<file path="config.mk">
export PLATFORM = asap7
export DESIGN_NAME = uart_instruction_sequencer
export DESIGN_NICKNAME = d
export VERILOG_FILES = /design/src/rtl/uart_instruction_sequencer.sv
export SDC_FILE = /design/constraint.sdc
export NUM_CORES = 1
export LEC_CHECK = 0
export BUFFER_PORTS_ARGS = -buffer_cell BUFx2_ASAP7_75t_R
export CAP_MARGIN = 20
export CORE_ASPECT_RATIO = 1.2
export CORE_MARGIN = 2
export CORE_UTILIZATION = 50
export CORNER = TC
export DETAILED_ROUTE_END_ITERATION = 7
export GPL_TIMING_DRIVEN = 0
export MAX_ROUTING_LAYER = M5
export PLACE_DENSITY = 0.77
export SYNTH_ARGS = -nofsm -noshare
export SYNTH_HDL_FRONTEND = slang
export SYNTH_SLANG_ARGS = --single-unit
</file>
<file path="constraint.sdc">
# times in ps, capacitances in fF
create_clock -name clk -period 464 [get_ports clk]
set_input_delay 69.6 -clock clk [delete_from_list [all_inputs] [get_ports clk]]
set_output_delay 69.6 -clock clk [all_outputs]
set_load 10 [all_outputs]
</file>
<file path="src/rtl/uart_instruction_sequencer.sv">
// uart_instruction_sequencer
// Buffers 15-bit instructions from the UART receiver in a small FIFO and
// dispatches them to the execution datapath over a valid/ack handshake.
// NOP instructions (opcode 0) are popped and discarded without dispatch.
// A command that is not acked within TIMEOUT_CYCLES is aborted.
// Dropped instructions and timeouts raise sticky error flags.
//
// Ports:
//   clk, reset                 clock, asynchronous active-high reset
//   instruction_in/_ready      instruction word and its one-cycle strobe
//   enable                     gate for starting new dispatches
//   clear_err                  strobe clearing overflow/timeout_err/drop_count
//   cmd_valid/opcode/operand   command presented to the datapath
//   cmd_ack                    datapath acceptance
//   fifo_level                 queued entries, excluding the in-flight command
//   overflow, timeout_err      sticky error flags
//   drop_count                 saturating count of dropped instructions
//   busy                       command in flight or queue not empty
//
// state | meaning
// IDLE  | no command in flight; may pop the FIFO head
// ISSUE | command presented, waiting for ack or timeout
module uart_instruction_sequencer #(
    parameter int DEPTH          = 4,
    parameter int TIMEOUT_CYCLES = 1024
) (
    input  logic                     clk,
    input  logic                     reset,
    input  logic [14:0]              instruction_in,
    input  logic                     instruction_ready,
    input  logic                     enable,
    input  logic                     clear_err,
    output logic                     cmd_valid,
    output logic [2:0]               cmd_opcode,
    output logic [11:0]              cmd_operand,
    input  logic                     cmd_ack,
    output logic [$clog2(DEPTH):0]   fifo_level,
    output logic                     overflow,
    output logic                     timeout_err,
    output logic [7:0]               drop_count,
    output logic                     busy
);

    localparam int PW = $clog2(DEPTH);
    localparam int LW = PW + 1;
    localparam int TW = $clog2(TIMEOUT_CYCLES);

    typedef enum logic {IDLE, ISSUE} state_t;

    state_t          state;
    logic [14:0]     mem [DEPTH];
    logic [PW-1:0]   wr_ptr;
    logic [PW-1:0]   rd_ptr;
    logic [TW-1:0]   tmo_cnt;

    logic [14:0]     head;
    logic            head_nop;
    logic            full;
    logic            pop;
    logic            push;
    logic            drop;
    logic            tmo_hit;
    logic            tmo_event;
    logic            issue_next;
    logic [LW-1:0]   level_next;

    always_comb begin
        head       = mem[rd_ptr];
        head_nop   = (head[14:12] == 3'b000);
        full       = (fifo_level == LW'(DEPTH));
        pop        = (state == IDLE) && enable && (fifo_level != '0);
        // A full FIFO still accepts a word when the head leaves on the same edge.
        push       = instruction_ready && (!full || pop);
        drop       = instruction_ready && !push;
        // The counter holds the number of unacked edges already spent in ISSUE.
        tmo_hit    = (tmo_cnt == TW'(TIMEOUT_CYCLES - 1));
        tmo_event  = (state == ISSUE) && !cmd_ack && tmo_hit;
        level_next = fifo_level + LW'(push) - LW'(pop);
        if (state == IDLE) begin
            issue_next = pop && !head_nop;
        end else begin
            issue_next = !(cmd_ack || tmo_hit);
        end
    end

    always_ff @(posedge clk or posedge reset) begin
        if (reset) begin
            for (int i = 0; i < DEPTH; i++) begin
                mem[i] <= '0;
            end
        end else if (push) begin
            mem[wr_ptr] <= instruction_in;
        end
    end

    always_ff @(posedge clk or posedge reset) begin
        if (reset) begin
            state       <= IDLE;
            cmd_valid   <= 1'b0;
            cmd_opcode  <= '0;
            cmd_operand <= '0;
            tmo_cnt     <= '0;
            wr_ptr      <= '0;
            rd_ptr      <= '0;
            fifo_level  <= '0;
            overflow    <= 1'b0;
            timeout_err <= 1'b0;
            drop_count  <= '0;
            busy        <= 1'b0;
        end else begin
            case (state)
                IDLE: begin
                    if (pop && !head_nop) begin
                        state       <= ISSUE;
                        cmd_valid   <= 1'b1;
                        cmd_opcode  <= head[14:12];
                        cmd_operand <= head[11:0];
                        tmo_cnt     <= '0;
                    end
                end
                ISSUE: begin
                    // Ack takes priority over a coincident timeout.
                    if (cmd_ack || tmo_hit) begin
                        state     <= IDLE;
                        cmd_valid <= 1'b0;
                    end else begin
                        tmo_cnt <= tmo_cnt + TW'(1);
                    end
                end
                default: begin
                    state     <= IDLE;
                    cmd_valid <= 1'b0;
                end
            endcase

            if (push) begin
                wr_ptr <= wr_ptr + PW'(1);
            end
            if (pop) begin
                rd_ptr <= rd_ptr + PW'(1);
            end
            fifo_level <= level_next;

            // A new error event on the same edge as clear_err wins.
            if (tmo_event) begin
                timeout_err <= 1'b1;
            end else if (clear_err) begin
                timeout_err <= 1'b0;
            end

            if (drop) begin
                overflow <= 1'b1;
                if (clear_err) begin
                    drop_count <= 8'd1;
                end else if (drop_count != 8'hFF) begin
                    drop_count <= drop_count + 8'd1;
                end
            end else if (clear_err) begin
                overflow   <= 1'b0;
                drop_count <= '0;
            end

            busy <= issue_next || (level_next != '0);
        end
    end

endmodule

</file>
==> flow_metrics.tcl, run 1 <==
set metrics [dict create \
    status "finished clean" \
    grt_pass1_vias 4910 \
    die_y_um 17.7 \
    die_x_um 15.4 \
    required_ps 530 \
    worstPathMaxFanout 10 \
    hold_path.class "in -> async" \
    avgRoutedWirePerCell_um 1.87 \
    tns_ps 0 \
    cts.sinks 105 \
    avgSynthCellArea_um2 0.146 \
    power_density_mw_per_mm2 15400 \
    path_clk_slew_ps 32 \
    grtUsageTotal_pct 8.93 \
    crit_slowest_cell "DFFASRHQNx1" \
    setup_violations 0 \
    startpoint_type "flop" \
    worst_clock_skew_ps 5.40 \
    cts_inserted_buffers 9 \
    cts_tree "built" \
    hpwl_um 1120 \
    cts_root_buf "BUFx4" \
    postCtsHoldBufs 0 \
    maxSlewViolCount 0 \
    cts_resized 0 \
    final-hold-violation-count 0 \
    place_area_um2 89.9 \
    path_depth 10 \
    final_area_um2 92.0 \
    htreeDepth 3 \
    cts_setup_buffers 0 \
    dpl_worst_slack_ps 79.9 \
    grt_pass1_wl_um 2460 \
    port_buffers 49 \
    die_area_um2 272 \
    period_share_pct 83.8 \
    crit_chain "NAND2x1 > OA211x2 > BUFx3 > NAND2x1 > OA21x2 > NOR2x1 > FAx1 > XNOR2x2 > XNOR2x2 > OR4x1" \
    insertion_delay_ps 68 \
    num_vias 5089 \
    grt-ovfl-total 0 \
    drt-initial-drc-count 162 \
    crit_path_end_kind "flop" \
    cellLeakagePower_nw 60.4 \
    wl_m3_um 782 \
    fin_cells 806 \
    yosysWarnings 1 \
    m2Wirelength_um 536 \
    crit_family "simple AND/OR/NAND/NOR gates" \
    antenna_cells 0 \
    layout_common_cells "DFFASRHQNx1 (105), TIEHIx1 (105), NAND2x1 (95)" \
    cap_viol_max_count 0 \
    core_um2 153 \
    gp_congestion 0.596 \
    cts_buffer_depth 2 \
    ys_seq_area_share_pct 51.1 \
    r2r_cells 10 \
    vdd_drop_max_mv 3.98 \
    dp_cells 790 \
    dr.pass1.iters 4 \
    worst-path-buf-inv 1 \
    drive_gt1_share_pct 32.2 \
    ios 51 \
    wl_m4_um 133 \
    nNetsFinal 723 \
    max-slew-margin-rel_pct 68.9 \
    syn_inst 535 \
    rsz0062_at_grt "false" \
    rows 50 \
    final_antenna_net_count 0 \
    worst_pin_slew_ps 99.6 \
    initial_core_util_pct 50.9 \
    synth_area_um2 78.0 \
    syn2layout_area_growth_pct 18.0 \
    drc 0 \
    fin_crit_ps 389 \
    fmax_mhz 2570 \
    ys_seq_elements 105 \
    synth.distinct_cells 26 \
    routed_wirelength_um 1500 \
    arrival_ps 455 \
    viasPerCell 6.31 \
    setup_ws_ps 75.0 \
    power_mw 1.42 \
    path_class "reg -> reg" \
    slowest_delay_ps 84 \
    grt_max_degree 43 \
]
## worst reg2reg max path: cells and delay by family (launching register included)
family	cells	stage delay [ps]
AO/OA/AOI/OAI	2	71
XOR/XNOR	2	69
buffers and inverters	1	28
flip-flops	1	84
adder cells (fa/ha/maj)	1	27
AND/OR/NAND/NOR	4	110
## report_power, final
part	total (mW)	switching (mW)	leakage, nW	internal (mW)
combinational	0.744	0.396	39.0	0.348
clock	0.154	0.0952	2.32	0.0588
sequential	0.520	0.0963	19.1	0.424
total	1.42	0.587	60.4	0.831
## registers in the layout (all words and copies together), names as in the netlist
signal	cells
timeout_err	1
overflow	1
cmd_opcode	3
wr_ptr	2
cmd_valid	1
busy	1
mem	60
cmd_operand	12
fifo_level	3
rd_ptr	2
tmo_cnt	10
drop_count	8
state	1
## synthesized netlist by cell type
master | instances | area share, %
AO21x1 | 18 | 2.0
AND2x2 | 3 | 0.34
OR3x1 | 20 | 2.2
OAI21x1 | 18 | 2.7
AND3x1 | 8 | 0.90
FAx1 | 1 | 0.26
AND5x1 | 2 | 0.30
BUFx6f | 4 | 0.75
BUFx4f | 1 | 0.15
DFFASRHQNx1 | 105 | 51
OA211x2 | 21 | 3.1
BUFx3 | 2 | 0.22
AO211x2 | 1 | 0.30
OA21x2 | 80 | 10
INVx1 | 71 | 4.0
TIEHIx1 | 1 | 0.056
AND4x1 | 5 | 0.65
AO32x1 | 1 | 0.15
XNOR2x2 | 9 | 1.9
NAND2x1 | 95 | 11
OR2x2 | 16 | 1.8
OR4x1 | 8 | 1.0
BUFx2 | 22 | 2.1
NOR2x1 | 19 | 2.1
AO221x1 | 3 | 0.56
NOR3x1 | 1 | 0.21
## metrics by stage
step / hold slack [ps] / utilization [%]
6_report: 14.3 / 60.1
4_1_cts: 13.1 / 60.1
3_3_place_gp: 68.1 / 58.1
2_1_floorplan: 68.3 / -
3_5_place_dp: 68.9 / 58.7
5_1_grt: 10.9 / 60.1
## worst paths after layout
kind,slack [ps],startpoint,end
setup reg to reg,75,fifo_level[1]$_DFF_PP0_,busy$_DFF_PP0_
hold reg to reg,67,timeout_err$_DFFE_PP0P_,timeout_err$_DFFE_PP0P_
setup / recovery,75,fifo_level[1]$_DFF_PP0_,busy$_DFF_PP0_
min in group clk,20,clear_err,drop_count[3]$_DFFE_PP0P_
max in group asynchronous,358,reset,mem[28]$_DFFE_PP0P_
hold / removal,14,reset,drop_count[1]$_DFFE_PP0P_
## cells by family (layout without fill, tap and decap cells)
family                   Yosys count  in the layout  share of synthesized area, %
adder cells (fa/ha/maj)            1              1                         0.262
other                              1            105                        0.0561
AND/OR/NAND/NOR                  177            177                          20.3
flip-flops                       105            105                          51.1
XOR/XNOR                           9              9                          1.85
buffers and inverters            100            167                          7.16
AO/OA/AOI/OAI                    142            142                          19.3
## final cells by class
cell class                 instances  area (µm²)
buffer                            29        2.48
clock buffer                      11        1.30
clock inverter                     5       0.758
fill                             810        61.1
inverter                          71        3.13
multi-input combinational        329        32.5
sequential                       105        39.8
tap                              100        2.92
tie                              105        4.59
timing repair buffer              51        4.45
## metal layers
metal | track usage (%) | share of wire [%]
M2 | 14.7 | 36
M6 | - | 0
M3 | 14.5 | 52
M5 | 2.58 | 3.4
M7 | - | 0
M4 | 1.46 | 8.8
No activity file was read; power rests on OpenSTA's default activity.
==> run 2: changes to the inputs <==
ABC_AREA = 1   (was default)
PLACE_DENSITY = 0.8   (was 0.77)
clock period = 331 ps   (was 464 ps; I/O delays follow)
==> run 2 against run 1 <==
  * The run now ends with setup timing unresolved
  * Flip-flop and latch count unchanged
  * Core utilization rose by 1.0 points
  * Clock-buffer cell count is 1 lower
  * Largest cell class unchanged
  * Cell area rose by 5.7%
  * Clock skew is 0.34 ps higher
  * Sequential power is 37% higher
  * Global-route usage is 0.38 points higher
  * Largest power group unchanged
  * Critical endpoint unchanged
  * Highest routed layer unchanged
==> flow_metrics.tcl, run 2 <==
set metrics [dict create \
    path_class "reg -> reg" \
    arrival_ps 390 \
    power_density_mw_per_mm2 21500 \
    insertion_delay_ps 69 \
    yosys.cell_count.top_type "NAND2x1" \
    syn2layout_area_growth_pct 19.6 \
    yosysWarnings 1 \
    cts.sinks 105 \
    synth_top_area_share_pct 49.0 \
    nNetsFinal 771 \
    grt_max_degree 49 \
    antenna_cells 0 \
    drc 0 \
    synth_ff_type "DFFASRHQNx1" \
    post-route-util_pct 61.1 \
    period_share_pct 102 \
    fmax_mhz 2970 \
    synth_top_area_cell "DFFASRHQNx1" \
    cts_buffer_depth 2 \
    cts_root_buf "BUFx4" \
    grt_pass1_wl_um 2630 \
    avgSynthCellArea_um2 0.146 \
    die_x_um 15.6 \
    maxSlewViolCount 0 \
    hold_slack_ps 2.23 \
    violations "setup timing" \
    cts_tree "built" \
    avgRoutedWirePerCell_um 1.93 \
    regMostFlops "mem" \
    worst_clock_skew_ps 5.74 \
    power_mw 2.09 \
    ys_seq_elements 105 \
    startpoint_type "flop" \
    setup_ws_ps -5.65 \
    ios 51 \
    crit_path_end_kind "flop" \
    cts_inserted_buffers 9 \
    grtUsageTotal_pct 9.32 \
    slowest_delay_ps 63 \
    fin_crit_ps 337 \
    viasPerCell 6.46 \
    vdd_drop_max_mv 5.83 \
    hold_path.class "in -> reg" \
    rows 51 \
    num_vias 5531 \
    synth_area_um2 81.3 \
    ys_seq_area_share_pct 49.0 \
    hpwl_um 1180 \
    die_area_um2 281 \
    final-hold-violation-count 0 \
    layout_common_cells "NAND2x1 (125), DFFASRHQNx1 (105), TIEHIx1 (105)" \
    grt_pass1_vias 5149 \
    dr.pass1.iters 4 \
    setup_violations 1 \
    die_y_um 18.0 \
    path_clk_slew_ps 33 \
    routed_wirelength_um 1650 \
    cellLeakagePower_nw 63.0 \
    fill_cells 806 \
    drt-initial-drc-count 114 \
    worstPathMaxFanout 2 \
    grt-ovfl-total 0 \
    largest_reg_flops 60 \
    max-slew-margin-rel_pct 75.0 \
    tns_ps -5.65 \
    layout_commonest_cell "NAND2x1" \
    crit_slowest_cell "DFFASRHQNx1" \
    crit_chain "BUFx6f > AND2x4 > OAI21x1 > BUFx3 > NAND2x1 > AO21x2 > INVx2 > FAx1 > XOR2x2 > XOR2x2 > OR2x2 > AOI21x1 > NAND2x1" \
    yosys-top-cells-area "DFFASRHQNx1 (49%), NAND2x1 (13%), NOR2x1 (6.0%)" \
    gp_congestion 0.626 \
    rsz0062_at_grt "true" \
    syn_inst 557 \
    core_um2 159 \
    initial_core_util_pct 51.1 \
    port_buffers 50 \
    drive_gt1_share_pct 25.5 \
    status "finished, violations left" \
    reg.largest.list "mem x60, cmd_operand x12, tmo_cnt x10" \
    synth_common_cells "NAND2x1 (125), DFFASRHQNx1 (105), INVx1 (58), NOR2x1 (56), OA21x2 (44)" \
    synth-async-reset-ratio_pct 100 \
    htreeDepth 3 \
    required_ps 384 \
    cap_viol_max_count 0 \
    synth.distinct_cells 30 \
    final_antenna_net_count 0 \
    worst_pin_slew_ps 80.1 \
]
run 2: cells by family (layout without fill, tap and decap cells):
group | count (synthesis) | after routing | share of synthesized area, %
and+or+nand+nor | 218 | 218 | 25.3
AOI/OAI and AO/OA | 133 | 133 | 16.9
DFF | 105 | 105 | 49.0
buffers and inverters | 91 | 184 | 6.98
xor gates and xnor gates | 8 | 8 | 1.58
adders and majority gates | 1 | 1 | 0.251
other | 1 | 105 | 0.0538
run 2: critical path, delay by kind of cell, from the launching register on:
family	cells	cell delay [ps]
xor gates and xnor gates	2	69
AOI/OAI and AO/OA	3	47
and+or+nand+nor	4	67
DFF	1	63
adders and majority gates	1	25
buffers and inverters	3	51
run 2: final timing paths:
path | slack (ps) | endpoint | cells past startpoint | from
worst min-delay path | 2 | mem[23]$_DFFE_PP0P_ | 2 | instruction_in[8]
worst max-delay path | -6 | busy$_DFF_PP0_ | 13 | state$_DFF_PP0_
min in group asynchronous | 2 | tmo_cnt[7]$_DFFE_PP0P_ | 3 | reset
worst max register to register | -6 | busy$_DFF_PP0_ | 13 | state$_DFF_PP0_
max in group asynchronous | 210 | mem[17]$_DFFE_PP0P_ | 5 | reset
worst min register to register | 59 | cmd_valid$_DFFE_PP0P_ | 1 | cmd_valid$_DFFE_PP0P_
run 2: what timing repair did:
action,CTS,global route
setup buffers,9,9
hold buffers,1,7
endpoints found under the hold margin,13,18
pin swaps,12,10
gates resized for setup,3,0
setup endpoints to repair,7,5
run 2: metal layers:
| layer | routed length [µm] | part of all wire (%) | track usage (%) |
|---|---|---|---|
| M2 | 569 | 34 | 15.8 |
| M3 | 859 | 52 | 15.3 |
| M4 | 170 | 10 | 1.72 |
| M5 | 50 | 3.0 | 1.83 |
| M6 | 0 | 0 | - |
| M7 | 0 | 0 | - |
run 2: stage by stage:
step / cell area, µm² / instances / worst slack, ps
after floorplan: 85.9 / 661 / -53.0
after global placement: 92.5 / 813 / -85.6
after detailed placement: 93.4 / 815 / -69.6
after CTS: 95.9 / 840 / -3.27
after global routing: 97.2 / 856 / -14.7
final: 97.2 / 856 / -5.65
run 2: final cells by class:
| type | count | area, µm² | area share [%] |
|---|---|---|---|
| Multi-Input combinational cell | 360 | 35.8 | 36.8 |
| Buffer | 30 | 2.93 | 3.01 |
| Sequential cell | 105 | 39.8 | 40.9 |
| Timing Repair Buffer | 78 | 6.68 | 6.87 |
| Tie cell | 105 | 4.59 | 4.72 |
| Clock inverter | 6 | 0.612 | 0.630 |
| Tap cell | 102 | 2.97 | 3.06 |
| Clock buffer | 10 | 1.12 | 1.15 |
| Inverter | 60 | 2.74 | 2.82 |
run 2: power by group:
| group | internal, mW | switching (mW) | total [mW] |
|---|---|---|---|
| clock network | 0.0733 | 0.134 | 0.208 |
| logic | 0.513 | 0.661 | 1.17 |
| registers | 0.582 | 0.129 | 0.711 |
==> run 3: changes to the inputs <==
PLACE_DENSITY = 0.77   (was 0.8)
clock period = 430 ps   (was 331 ps; I/O delays follow)
==> run 3 against run 2 <==
  * Power down 26%
  * Sequential power down 23%
  * Clock power down 25%
  * Register-to-register slack better by 30 ps
  * Combinational power down 27%
  * The flow now finishes without violations
  * Clock skew down 0.66 ps
  * Via count down 3.8%
  * Core utilization down 1.4 points
  * Critical path depth down 1
  * Die area unchanged
  * Sequential share of layout area up 0.95 points
  * First-iteration DRC count up 44%
  * Highest routed layer unchanged
==> flow_metrics.tcl, run 3 (synthesized netlist as in run 2, its figures left out) <==
set metrics [dict create \
    status "finished clean" \
    die_area_um2 281 \
    path_class "reg -> reg" \
    rr_startpoint "fifo_level[1]$_DFF_PP0_" \
    regMostFlops "mem" \
    largest_reg_flops 60 \
    antenna_cells 0 \
    fin_crit_ps 406 \
    period_share_pct 94.4 \
    hold_slack_ps 2.45 \
    num_vias 5323 \
    initial_core_util_pct 51.1 \
    nNetsFinal 746 \
    tns_ps 0 \
    cts_inserted_buffers 9 \
    worstPathMaxFanout 7 \
    cts_tree "built" \
    path_clk_slew_ps 30 \
    hold_path.class "in -> async" \
    max-slew-margin-rel_pct 73.0 \
    postCtsHoldBufs 0 \
    gp_congestion 0.632 \
    power_density_mw_per_mm2 16400 \
    drt-initial-drc-count 164 \
    ios 51 \
    crit_chain "NAND2x1 > OAI21x1 > OR2x2 > BUFx2 > AO21x1 > INVx1 > FAx1 > XOR2x2 > XOR2x2 > OR2x2 > AOI21x1 > NAND2x1" \
    required_ps 483 \
    vdd_drop_max_mv 4.19 \
    maxSlewViolCount 0 \
    rows 51 \
    dr.pass1.iters 4 \
    rsz0062_at_grt "false" \
    die_x_um 15.6 \
    final-hold-violation-count 0 \
    crit_path_end_kind "flop" \
    r2r_setup_slack_ps 24 \
    grt_pass1_vias 5080 \
    routed_wirelength_um 1600 \
    worst_clock_skew_ps 5.08 \
    reg.largest.list "mem x60, cmd_operand x12, tmo_cnt x10" \
    startpoint "fifo_level[1]$_DFF_PP0_" \
    cts.sinks 105 \
    hpwl_um 1180 \
    port_buffers 50 \
    layout_commonest_cell "NAND2x1" \
    cellLeakagePower_nw 60.2 \
    post-route-util_pct 59.7 \
    grt-ovfl-total 0 \
    worst_pin_slew_ps 86.4 \
    cts_buffer_depth 2 \
    cts_setup_buffers 0 \
    drive_gt1_share_pct 22.5 \
    cap_viol_max_count 0 \
    startpoint_type "flop" \
    avgRoutedWirePerCell_um 1.92 \
    arrival_ps 459 \
    crit_slowest_cell "DFFASRHQNx1" \
    grt_max_degree 48 \
    core_um2 159 \
    syn2layout_area_growth_pct 16.9 \
    grt_pass1_wl_um 2550 \
    grtUsageTotal_pct 9.10 \
    insertion_delay_ps 67 \
    cts_root_buf "BUFx4" \
    htreeDepth 3 \
    layout_common_cells "NAND2x1 (125), DFFASRHQNx1 (105), TIEHIx1 (105)" \
    dp_cells 815 \
    fin_cells 831 \
    setup_violations 0 \
    die_y_um 18.0 \
    drc 0 \
    slowest_delay_ps 82 \
    cts_resized 0 \
    viasPerCell 6.41 \
    fmax_mhz 2460 \
    final_antenna_net_count 0 \
]
==> run 3: cell types whose count changed in the layout (fill, tap and decap cells not counted), sizes merged <==
cell and delta:
BUF -23, INV -2
==> run 3: area by class of cell <==
type	instances	area, µm²
plain buffers	31	3.00
multi-input cells	360	35.7
clock buffers	12	1.37
repair buffers	52	4.52
tie cells	105	4.59
clock inverters	4	0.306
inverters	60	2.70
flip-flops and latches	105	39.8
well taps	102	2.97
fillers	825	64.1
==> run 3: power breakdown <==
group	leakage [nW]	internal [mW]	switching [mW]
combinational	39.8	0.358	0.493
sequential	18.4	0.448	0.101
clock	2.02	0.0617	0.0930
total	60.2	0.868	0.687
==> run 3: layer usage <==
metal / vias up / wire (µm) / track usage (%)
M1: 2000 / - / -
M2: 2969 / 563 / 14.9
M7: - / 0 / -
M6: 0 / 0 / -
M5: 0 / 44 / 1.86
M3: 319 / 836 / 15.1
M4: 35 / 154 / 1.95
==> run 3: critical path, delay by kind of cell, from the launching register on <==
family / cells / cell delay, ps
AOI/OAI and AO/OA: 3 / 86
xor gates and xnor gates: 2 / 67
adders and majority gates: 1 / 25
buffers and inverters: 2 / 40
DFF: 1 / 82
and+or+nand+nor: 4 / 90
==> run 3: per-stage QoR <==
stage	total power, mW	instance area, µm²	setup slack [ps]
2_1_floorplan	1.28	85.8	35.9
3_3_place_gp	1.40	92.4	-3.06
3_5_place_dp	1.41	93.3	23.5
4_1_cts	1.56	95.0	23.0
5_1_grt	1.61	95.0	12.9
6_report	1.56	95.0	24.2
==> run 3: path summary, 6_finish.rpt <==
check	cells after the start	end
setup / recovery	12	busy$_DFF_PP0_
hold / removal	2	drop_count[4]$_DFFE_PP0P_
setup reg to reg	12	busy$_DFF_PP0_
hold reg to reg	1	cmd_valid$_DFFE_PP0P_
max in group asynchronous	3	mem[55]$_DFFE_PP0P_
min in group clk	2	mem[19]$_DFFE_PP0P_
